[config.mk]
export PLATFORM = ihp-sg13g2
export DESIGN_NAME = display_mux_gen
export DESIGN_NICKNAME = d
export VERILOG_FILES = /design/src/rtl/display_pkg.sv /design/src/rtl/display_pwm_timer.sv /design/src/rtl/display_mux_gen.sv
export SDC_FILE = /design/constraint.sdc
export NUM_CORES = 1
export LEC_CHECK = 0
export ABC_CLOCK_PERIOD_IN_PS = 1500
export BUFFER_PORTS_ARGS = -buffer_cell sg13g2_buf_2
export CORE_MARGIN = 35
export CORE_UTILIZATION = 51
export CTS_CLUSTER_DIAMETER = 200
export DETAILED_ROUTE_END_ITERATION = 10
export MAX_ROUTING_LAYER = Metal4
export PLACE_DENSITY_LB_ADDON = 0.3
export SLEW_MARGIN = 0
export SYNTH_ARGS = -nofsm -noshare
export SYNTH_HDL_FRONTEND = slang
export SYNTH_SLANG_ARGS = --single-unit
[constraint.sdc]
create_clock -name clk -period 1.5 [get_ports clk]
set_clock_uncertainty 0.1 [all_clocks]
set_input_delay 0.075 -clock clk [delete_from_list [all_inputs] [get_ports clk]]
set_output_delay 0.075 -clock clk [all_outputs]
set_load 0.02 [all_outputs]
[src/rtl/display_pkg.sv]
// Shared types, idle pin levels and the slot-to-anode decode for the seven-segment display driver.
package display_pkg;

  typedef logic [7:0] seg_t;

  localparam seg_t       SEG_OFF = 8'hFF;
  localparam logic [7:0] AN_OFF  = 8'hFF;

  function automatic logic [7:0] an_decode(input logic [2:0] idx);
    return ~(8'h01 << idx);
  endfunction

endpackage

[src/rtl/display_pwm_timer.sv]
// Refresh timebase: prescaler, digit slot and frame (blink) counters for the display mux.
module display_pwm_timer #(
  parameter int NUM_DIGITS = 8,
  parameter int DIV_W      = 16,
  parameter int BLINK_W    = 5,
  localparam int SLOT_W    = (NUM_DIGITS > 1) ? $clog2(NUM_DIGITS) : 1
) (
  input  logic              clk,
  input  logic              reset_n,
  output logic [SLOT_W-1:0] slot,
  output logic [DIV_W-1:0]  presc,
  output logic              frame_start,
  output logic              blink_phase
);

  logic [BLINK_W-1:0] blink;
  logic               presc_last;
  logic               slot_last;

  assign presc_last = &presc;
  assign slot_last  = (slot == SLOT_W'(NUM_DIGITS - 1));

  always_ff @(posedge clk) begin
    if (!reset_n) begin
      presc <= '0;
      slot  <= '0;
      blink <= '0;
    end else begin
      presc <= presc + 1'b1;
      if (presc_last) begin
        if (slot_last) begin
          slot  <= '0;
          blink <= blink + 1'b1;
        end else begin
          slot <= slot + 1'b1;
        end
      end
    end
  end

  // Held low while reset is asserted so no commit can fire during reset.
  assign frame_start = reset_n && (slot == '0) && (presc == '0);
  assign blink_phase = blink[BLINK_W-1];

endmodule

[src/rtl/display_mux_gen.sv]
// Time-multiplexed seven-segment driver with per-digit enable/blink, PWM brightness and frame-aligned double buffering.
module display_mux_gen
  import display_pkg::*;
#(
  parameter int NUM_DIGITS = 8,
  parameter int DIV_W      = 16,
  parameter int BRIGHT_W   = 4,
  parameter int GUARD      = 4,
  parameter int BLINK_W    = 5,
  localparam int SLOT_W    = (NUM_DIGITS > 1) ? $clog2(NUM_DIGITS) : 1
) (
  input  logic                    clk,
  input  logic                    reset_n,
  input  logic [8*NUM_DIGITS-1:0] segs_in,
  input  logic [NUM_DIGITS-1:0]   digit_en,
  input  logic [NUM_DIGITS-1:0]   blink_en,
  input  logic [BRIGHT_W-1:0]     brightness,
  input  logic                    update_req,
  output logic                    update_ack,
  output logic                    frame_start,
  output logic [7:0]              an,
  output logic [7:0]              sseg
);

  logic [SLOT_W-1:0]   slot;
  logic [DIV_W-1:0]    presc;
  logic                blink_phase;
  logic [BRIGHT_W-1:0] pwm_phase;

  seg_t                sh_segs [NUM_DIGITS];
  logic [NUM_DIGITS-1:0] sh_en;
  logic [BRIGHT_W-1:0] sh_bright;
  logic                pending;
  logic                commit;

  logic                lit_p0;
  logic [7:0]          an_p0;
  seg_t                sseg_p0;

  display_pwm_timer #(
    .NUM_DIGITS (NUM_DIGITS),
    .DIV_W      (DIV_W),
    .BLINK_W    (BLINK_W)
  ) u_timer (
    .clk         (clk),
    .reset_n     (reset_n),
    .slot        (slot),
    .presc       (presc),
    .frame_start (frame_start),
    .blink_phase (blink_phase)
  );

  // A request arriving on the commit cycle is absorbed by that commit.
  assign commit     = frame_start && (pending || update_req);
  assign update_ack = commit;

  always_ff @(posedge clk) begin
    if (!reset_n) begin
      pending   <= 1'b0;
      sh_en     <= '0;
      sh_bright <= '0;
      for (int i = 0; i < NUM_DIGITS; i++) sh_segs[i] <= SEG_OFF;
    end else if (commit) begin
      pending   <= 1'b0;
      sh_en     <= digit_en;
      sh_bright <= brightness;
      for (int i = 0; i < NUM_DIGITS; i++) sh_segs[i] <= segs_in[8*i +: 8];
    end else if (update_req) begin
      pending <= 1'b1;
    end
  end

  // Stage p0: lit decision from current (slot, presc) state
  assign pwm_phase = presc[DIV_W-1 -: BRIGHT_W];
  assign lit_p0    = sh_en[slot] && (presc >= DIV_W'(GUARD)) && (pwm_phase < sh_bright)
                     && !(blink_en[slot] && blink_phase);
  assign an_p0     = lit_p0 ? an_decode(3'(slot)) : AN_OFF;
  assign sseg_p0   = lit_p0 ? sh_segs[slot] : SEG_OFF;

  // Stage p1: registered pins
  always_ff @(posedge clk) begin
    if (!reset_n) begin
      an   <= AN_OFF;
      sseg <= SEG_OFF;
    end else begin
      an   <= an_p0;
      sseg <= sseg_p0;
    end
  end

endmodule

# Word-level counts from Yosys, hierarchy flattened
# Memories as Yosys holds them, arrays and structs flattened. A register that Yosys moved wholly into a read port is not among the register bits.
# Cells that the tools add are included.
# totals
inputBits	87
elab_cells	59
regBits	45
n_memories	1
out_inout_bits	18
mem_bits_rw	64
# mem_list
name	words	word_bits	rd	rd_clocked_by_memory_dff	wr	line_no	text
sh_segs	8	8	1	1	8	display_mux_gen.sv:30	seg_t sh_segs [NUM_DIGITS];
# classes
n_mux	17
n_eq_ne	1
shifts	1
n_bitwise	10
addsub	3
reduce_logical	16
n_lt_le_gt_ge	3
# ops
op	n
$mux 8	8
$reduce_and 17->1	1
$add 16x1->16 const B	1
$ge 16x3->1 const B	1
$logic_not 16->1	1
$reduce_and 16->1	1
$not 8->8	1
$or 1x1->1	8
$shl 1x3->8 const A	1
$logic_and 1x1->1	7
$bmux 1 s3	2
$mux 1	6
$add 5x1->5 const B	1
$lt 3x4->1 const B	1
$lt 4x4->1	1
$add 3x1->3 const B	1
$eq 3x3->1 const B	1
$logic_not 3->1	1
$mux 3	1
$logic_not 1->1	2
$reduce_and 2->1	1
$reduce_or 2->1	1
$logic_or 1x1->1	1
$not 1->1	1

# Depth between registers and ports, before layout
# Gate-level depths: netlist (run 1).
# depth
word_depth	8
depth_mapped	8

# Modules after synthesis
# A second synthesis (run 1) with hierarchy kept.
# hier_totals
cells_unflattened	568
area_unflattened_um2	10187.9
# modules_own_cells
module	n_inst	cells_each	area_per_inst_um2
display_mux_gen	1	438	7936.2
display_pwm_timer	1	130	2251.7

# Worst setup path after synthesis (run 1)
# OpenSTA, ideal clock, no wires.
# synth_path
path_type	register -> register
startpoint	register u_timer.presc[4]
endpoint	memory sh_segs[6][0] (netlist bit)
required_time_ns	1.278
synth_period_minus_slack_ns	1.369
stages_incl_launch_ff	9
n_path_buf	4
slack_ns	0.131
arrival_time_ns	1.147
setup_time_ns	0.122
cell_sequence	dfrbpq_1 buf_16 nor4_2 nand4_1 nor3_2 buf_8 buf_16 buf_16 mux2_1
# synth_lines
item	line_no	text
start: declaration	display_pwm_timer.sv:11	output logic [DIV_W-1:0] presc,
start signal: assignment	display_pwm_timer.sv:29	presc <= presc + 1'b1;
end: declaration	display_mux_gen.sv:30	

# Worst setup path in the final report (run 1)
# layout_path
startpoint	register u_timer.presc[9]
endpoint	output update_ack
# layout_via
elab_chain_cells	3
# layout_rtl
item	line_no	text
$logic_not 16->1	display_pwm_timer.sv:42	assign frame_start = reset_n && (slot == '0) && (presc == '0);
$logic_and 1x1->1	display_pwm_timer.sv:42	
$logic_and 1x1->1	display_mux_gen.sv:54	assign commit = frame_start && (pending || update_req);
end: declaration	display_mux_gen.sv:19	output logic update_ack,
# No other way between the ends.

==> implementation parameters, run 1 <==
Parameter                              Value

Run status
  Run status    finished with violations
  Violations in the final reports    max-fanout violations

STA
  Setup repair after global routing missed its margin    true
  Transition time at the pin with the least slew margin    ~0.40 ns
  Total Negative Setup Slacks    0 ns
  Final count of pins violating max slew    0
  Post-route worst hold slack    approximately 0.17 ns
  Max-fanout violation count    1
  Ratio of final minimum period to clock period    a little over nine tenths
  Top achievable clock speed    ~700 MHz
  Minimum setup slack in the final design    around 0.071 ns
  Endpoints failing hold    0
  Finish-stage setup viols    0
  Worst slew margin relative to its limit    between 80% and 90%
  Minimum clock period after layout    1.43 ns

CTS
  Clock tree from TritonCTS    done
  Clock root buffer    sg13g2_buf_8
  Max H-tree Level    5
  Clk buf depth    3
  Clock latency on the worst-skew pair    about 0.36 ns
  Total clock sinks    ~120
  Number of buffers inserted during clock tree synthesis    49
  Clock transition at the registers of the reported paths    roughly 0.020 ns

Setup path
  Crit path arrival time    1.25 ns
  Critical path's most frequent cell    sg13g2_buf_2
  Cell with the largest stage delay on the worst path    sg13g2_dfrbpq_1
  Critical Path Source Type    flop
  Worst stage delay on the critical path    0.19 ns
  Category of the critical setup timing path    reg2out
  Worst path buffer plus inverter count    2
  Critical Path RT    1.32 ns
  Ordered list of cells on the worst path    nor4_2 -> nand4_1 -> buf_2 -> nor3_2 -> buf_2
  Maximum fanout along the worst path    3
  Largest delay contributor family on the critical path    simple AND/OR/NAND/NOR gates
  Category of the worst setup path capture point    primary output

Routing
  1st-pass router iterations    4
  Total wire length    between 20 and 25 mm
  Via density per instance    around 5.4
  Detailed router's first-iteration violation count    approximately 230
  DR vias    ~5k
  Count of nets left with antenna violations after detail routing    0
  DRC violations left    0
  Per-cell routed wire length    roughly 26 um

Synth
  Area share of the largest cell type after synthesis    ~50%
  Most common flop cell mapped by yosys    sg13g2_dfrbpq_1
  Sequential share of the synthesized area    about half
  Number of instances in the synthesized netlist    about 530
  Post-synth top area cell    sg13g2_dfrbpq_1
  Avg Cell Area, Syn    21.1 um^2
  Post-synthesis cell type count    34
  FF+latch count, synth    117
  Most area-consuming cells after synthesis    sg13g2_dfrbpq_1 51%, sg13g2_mux2_1 14%, sg13g2_nand2b_1 7.3%
  Yosys Warn Count    1
  Netlist area before placement    ~11000 um^2

Place
  Worst-case setup slack after placement    between 0.04 and 0.05 ns
  Port bufs    ~100
  Routability congestion estimate from global placement    0.686
  Detail Placement HPWL    approximately 18 mm
  Post-place instance area    roughly 13000 um^2

Cells and area
  Highest-count cells in the layout ignoring fill and taps    117 x sg13g2_tiehi, 117 x sg13g2_buf_2, 112 x sg13g2_dfrbpq_1
  Antenna cell count    0
  Final-stage net count    roughly 1k
  Fraction of final layout cells sized beyond drive strength 1    21.1%
  Area growth from synthesis to layout    42.0%
  Final instance area    roughly 16000 um^2

Floorplan
  Die ar.    ~48000 um^2
  Initial standard-cell utilization of the core    52.8%
  Horizontal extent of the die    ~220 um
  Die extent in y    about 220 um
  Placeable Area    approximately 21000 um^2
  Total number of tap cells    0
  Number of ports placed on the die boundary    ~110
  Standard-cell rows    38

Power and ir drop
  Pwr Total    between 9000 and 10000 uW
  Worst voltage drop across the vdd grid    approximately 12000 uV
  Power density cells    slightly below 600 nW/um^2
  Leakage power    approximately 0.49 uW

GRT
  Vias in the first global route    5440
  Global route total overflow    0
  Pin count of the biggest net entering global routing    17
  GRT Util Overall    9.34%
  Number of antenna violations at the first check in global routing    0
  Wire length of the first global-routing pass    roughly 38 mm

Job
  # Max-Cap Violations    0

Worst hold path
  Worst hold-check path type    in2reg
-- cell type report --
class,count,area [um^2]
Clock buffer,49,1500
Clock inverter,11,59.9
Fill cell,833,5330
Inverter,7,38.1
Multi-Input combinational cell,364,4770
Sequential cell,117,5740
Tie cell,117,849
Timing Repair Buffer,258,3020
-- where the power goes --
| part | switching [uW] | total, uW | internal (uW) |
|---|---|---|---|
| logic | 257 | 728 | 471 |
| clock network | 1250 | 4430 | 3180 |
| registers | 58.8 | 4260 | 4200 |
-- flip-flops by register name, indices dropped and copies added (netlist names) --
name,cells
sh_segs,64
u_timer.presc,16
an,8
sh_en,8
sseg,8
u_timer.blink,5
sh_bright,4
u_timer.slot,3
pending,1
-- cell usage after synthesis, types with 8 or more instances --
| cell type | instances |
|---|---|
| sg13g2_nand3_1 | 16 |
| sg13g2_o21ai_1 | 12 |
| sg13g2_nand4_1 | 18 |
| sg13g2_buf_2 | 11 |
| sg13g2_mux2_1 | 87 |
| sg13g2_buf_1 | 15 |
| sg13g2_and2_1 | 32 |
| sg13g2_dfrbpq_1 | 117 |
| sg13g2_nand2_1 | 8 |
| sg13g2_xor2_1 | 8 |
| sg13g2_nor2_1 | 29 |
| sg13g2_nand2b_1 | 90 |
| sg13g2_mux4_1 | 16 |
-- routing by layer --
layer	routed length (um)	global-route usage (%)	part of all wire, %	up-vias
Metal5	0	-	0	-
Metal2	13700	17.5	56	2294
Metal4	446	0.00896	1.8	0
Metal1	-	-	-	2622
Metal3	10300	10.3	42	82
-- cell families (layout without fill, tap and decap cells) --
group / Yosys count / count (layout) / share of synthesized area, %
compound gates: 21 / 21 / 1.79
buf+inv: 51 / 325 / 6.72
simple gates: 223 / 223 / 18.6
other cells: 1 / 117 / 0.0645
mux: 109 / 109 / 20.5
xor+xnor: 11 / 11 / 1.42
flops: 117 / 117 / 50.9
-- tightest hold or removal path, stage by stage --
cell	delay (ns)
sg13g2_dlygate4sd3_1	0.35
sg13g2_buf_2	0.07
sg13g2_mux2_1	0.08
-- stage by stage --
| stage | util (%) | std cells |
|---|---|---|
| floorplan | - | 649 |
| global placement | 60.8 | 776 |
| detailed placement | 60.8 | 776 |
| CTS | 74.8 | 922 |
| global route | 75.0 | 923 |
| finish | 75.0 | 923 |
-- final timing paths --
check,cells after the start,startpoint,slack [ns],to
setup reg to reg,7,u_timer.presc[9],0.09,sh_segs[4][4]
hold / removal,3,segs_in[14],0.17,sh_segs[1][6]
setup / recovery,5,u_timer.presc[9],0.07,update_ack
hold reg to reg,1,u_timer.presc[0],0.23,u_timer.presc[0]
-- what timing repair did --
item	CTS	global route
hold buffers	86	0
setup endpoints to repair	0	67
hold endpoints to repair	86	0
setup buffers	0	1
gates resized for setup	0	14
Power figures use the tool's default switching activity.
==> inputs of run 2 (changes only) <==
- ABC_CLOCK_PERIOD_IN_PS: 1500 -> 1370
- clock period: 1.5 -> 1.37 ns (I/O delays scaled with it)
==> implementation parameters, run 2 (synthesis results as in run 1) <==
Parameter                              Value

Power and ir drop
  Worst voltage drop across the vdd grid    9410 uV (-22%)
  Switching power share of the total    16.8% (+0.12 points)
  Clock share of power    46.3% (-0.7 points)
  Fraction of power consumed by combinational cells    9.0% (+1.3 points)
  Leakage power    0.465 uW (-5.3%)
  Power density cells    623 nW/um^2 (+5.8%)
  Power Internal    8700 uW (+11%)
  Pwr Total    10500 uW (+11%)
  Register share of total power    44.7% (-0.5 points)
  Net Sw Power    1760 uW (+12%)

STA
  Max-fanout violation count    1 (unchanged)
  Minimum clock period after layout    roughly 1.4 ns
  Transition time at the pin with the least slew margin    0.181 ns (-0.220 ns)
  Final count of pins violating max slew    0 (unchanged)
  Ratio of final minimum period to clock period    104%
  Finish-stage setup viols    73 (+73)
  Endpoints failing hold    0 (unchanged)
  Minimum setup slack in the final design    -0.0515 ns (-0.122 ns)
  Total Negative Setup Slacks    -1.90 ns (-1.90 ns)
  Top achievable clock speed    around 700 MHz
  Worst slew margin relative to its limit    92.8% (+8.8 points)
  Setup repair after global routing missed its margin    true

Routing
  Metal4 wire length    677 um (+52%)
  Total wire length    27.1 mm (+11%)
  1st-pass router iterations    4 (unchanged)
  Metal3 routed WL    10.8 mm (+4.7%)
  DR vias    5188 (+3.8%)
  Per-cell routed wire length    28.5 um (+7.6%)
  DRC violations left    0 (unchanged)
  Detailed router's first-iteration violation count    361 (+58%)
  Via density per instance    5.46 (+0.85%)
  Count of nets left with antenna violations after detail routing    0 (unchanged)
  Total routed wire length on the Metal2 layer    15.6 mm (+14%)

Cells and area
  Final-stage net count    1028 (+2.7%)
  Commonest non-fill, non-tap cell in the layout    sg13g2_tiehi
  Largest register FFs    64 (unchanged)
  Highest-count cells in the layout ignoring fill and taps    117 x sg13g2_tiehi, 116 x sg13g2_dfrbpq_1, 114 x sg13g2_buf_2
  Antenna cell count    0 (unchanged)
  Largest Register    sh_segs
  Number of inserted filler cells in the final layout    758 (-9.0%)
  Area growth from synthesis to layout    49.1%
  Registers with the most flip-flops    sh_segs: 64 flops, u_timer.presc: 16 flops
  Fraction of final layout cells sized beyond drive strength 1    22.8% (+1.7 points)
  Final instance area    16800 um^2 (+5.0%)

Job
  # Max-Cap Violations    0 (unchanged)

Floorplan
  Total number of tap cells    0 (unchanged)
  Die extent in y    219 um (unchanged)
  Number of ports placed on the die boundary    105 (unchanged)
  Horizontal extent of the die    219 um (unchanged)
  Die ar.    47800 um^2 (unchanged)
  Initial standard-cell utilization of the core    52.8% (unchanged)
  Standard-cell rows    38 (unchanged)
  Placeable Area    21300 um^2 (unchanged)

Setup path
  Maximum fanout along the worst path    8 (+5)
  Category of the worst setup path capture point    flop
  Category of the critical setup timing path    reg2reg
  Critical Path RT    1.51 ns (+0.19 ns)
  Critical Path Source Type    flop
  Crit path arrival time    1.56 ns (+0.31 ns)

GRT
  GRT Util Overall    9.58% (+0.24 points)
  Global route total overflow    0 (unchanged)
  Pin count of the biggest net entering global routing    17 (unchanged)
  Wire length of the first global-routing pass    38.4 mm (+2.2%)
  Vias in the first global route    5433 (-0.13%)
  Number of antenna violations at the first check in global routing    0 (unchanged)

CTS
  Max H-tree Level    5 (unchanged)
  Number of buffers inserted during clock tree synthesis    49 (unchanged)
  Clock latency on the worst-skew pair    0.37 ns (about the same)
  Clk buf depth    3 (unchanged)
  Clock tree from TritonCTS    done
  Clock root buffer    sg13g2_buf_8
  Total clock sinks    117 (unchanged)
  Clock transition at the registers of the reported paths    0.03 ns (about the same)

Run status
  Violations in the final reports    max-fanout violations, negative setup slack
  Run status    finished with violations

Worst hold path
  Worst hold-check path type    in2reg

Place
  Routability congestion estimate from global placement    0.691 (+0.76%)
  Port bufs    104 (unchanged)
  Post-place instance area    13100 um^2 (+1.1%)
  Detail Placement HPWL    18.0 mm (+1.0%)
run 2: cell types whose count changed in the layout (fill, tap and decap cells not counted), sizes merged:
cell	change
buf	+27
run 2: final timing paths:
| kind | start | end | slack (ns) | depth (start not counted) |
|---|---|---|---|---|
| worst max-delay path | u_timer.presc[15] | sh_segs[0][0] | -0.05 | 8 |
| worst min-delay path | segs_in[13] | sh_segs[1][5] | 0.16 | 3 |
| worst max register to register | u_timer.presc[15] | sh_segs[0][0] | -0.05 | 8 |
| worst min register to register | u_timer.presc[0] | u_timer.presc[0] | 0.19 | 1 |
run 2: routing by layer:
metal	vias up	share of wire (%)	global-route usage, %
Metal1	2665	-	-
Metal3	113	40	10.5
Metal5	-	0	-
Metal2	2410	58	18.0
Metal4	0	2.5	0
run 2: power by group through the flow:
stage / Combinational (uW) / Sequential [uW] / Clock, uW
2_1_floorplan: 503 / 4670 / 0
3_3_place_gp: 607 / 4680 / 0
3_5_place_dp: 623 / 4690 / 0
4_1_cts: 834 / 4660 / 4860
5_1_grt: 999 / 4680 / 5050
6_report: 945 / 4670 / 4840
run 2: metrics by stage:
stage / worst slack [ns] / cells / utilization (%) / hold WS [ns]
floorplan: 0.00113 / 649 / - / 0.0976
global placement: -0.0859 / 794 / 61.5 / 0.154
detailed placement: -0.101 / 794 / 61.5 / 0.158
CTS: -0.0277 / 944 / 76.7 / 0.140
global route: -0.155 / 950 / 78.8 / 0.133
finish: -0.0515 / 950 / 78.8 / 0.157
run 2: repair_timing:
item                                   CTS  global route
endpoints found under the hold margin   86             0
pin swaps                                5            12
resized for setup                       29            34
hold buffers                            86             0
setup endpoints to repair               81           102
setup buffers                            4             6
run 2: area by class of cell:
type	count	area [um^2]	share of cell area (%)
Clock buffer	49	1500	8.97
Clock inverter	11	59.9	0.357
Inverter	7	38.1	0.227
Multi-Input combinational cell	364	4860	29.0
Sequential cell	117	5730	34.2
Tie cell	117	849	5.06
Timing Repair Buffer	285	3730	22.3
run 2: worst max-delay path, stage by stage, from the launching register on:
cell             delay [ns]
sg13g2_dfrbpq_2        0.19
sg13g2_nor4_2          0.17
sg13g2_nand4_1         0.15
sg13g2_buf_1           0.11
sg13g2_nor3_2          0.12
sg13g2_buf_8           0.12
sg13g2_buf_16          0.09
sg13g2_buf_16          0.08
sg13g2_mux2_1          0.17
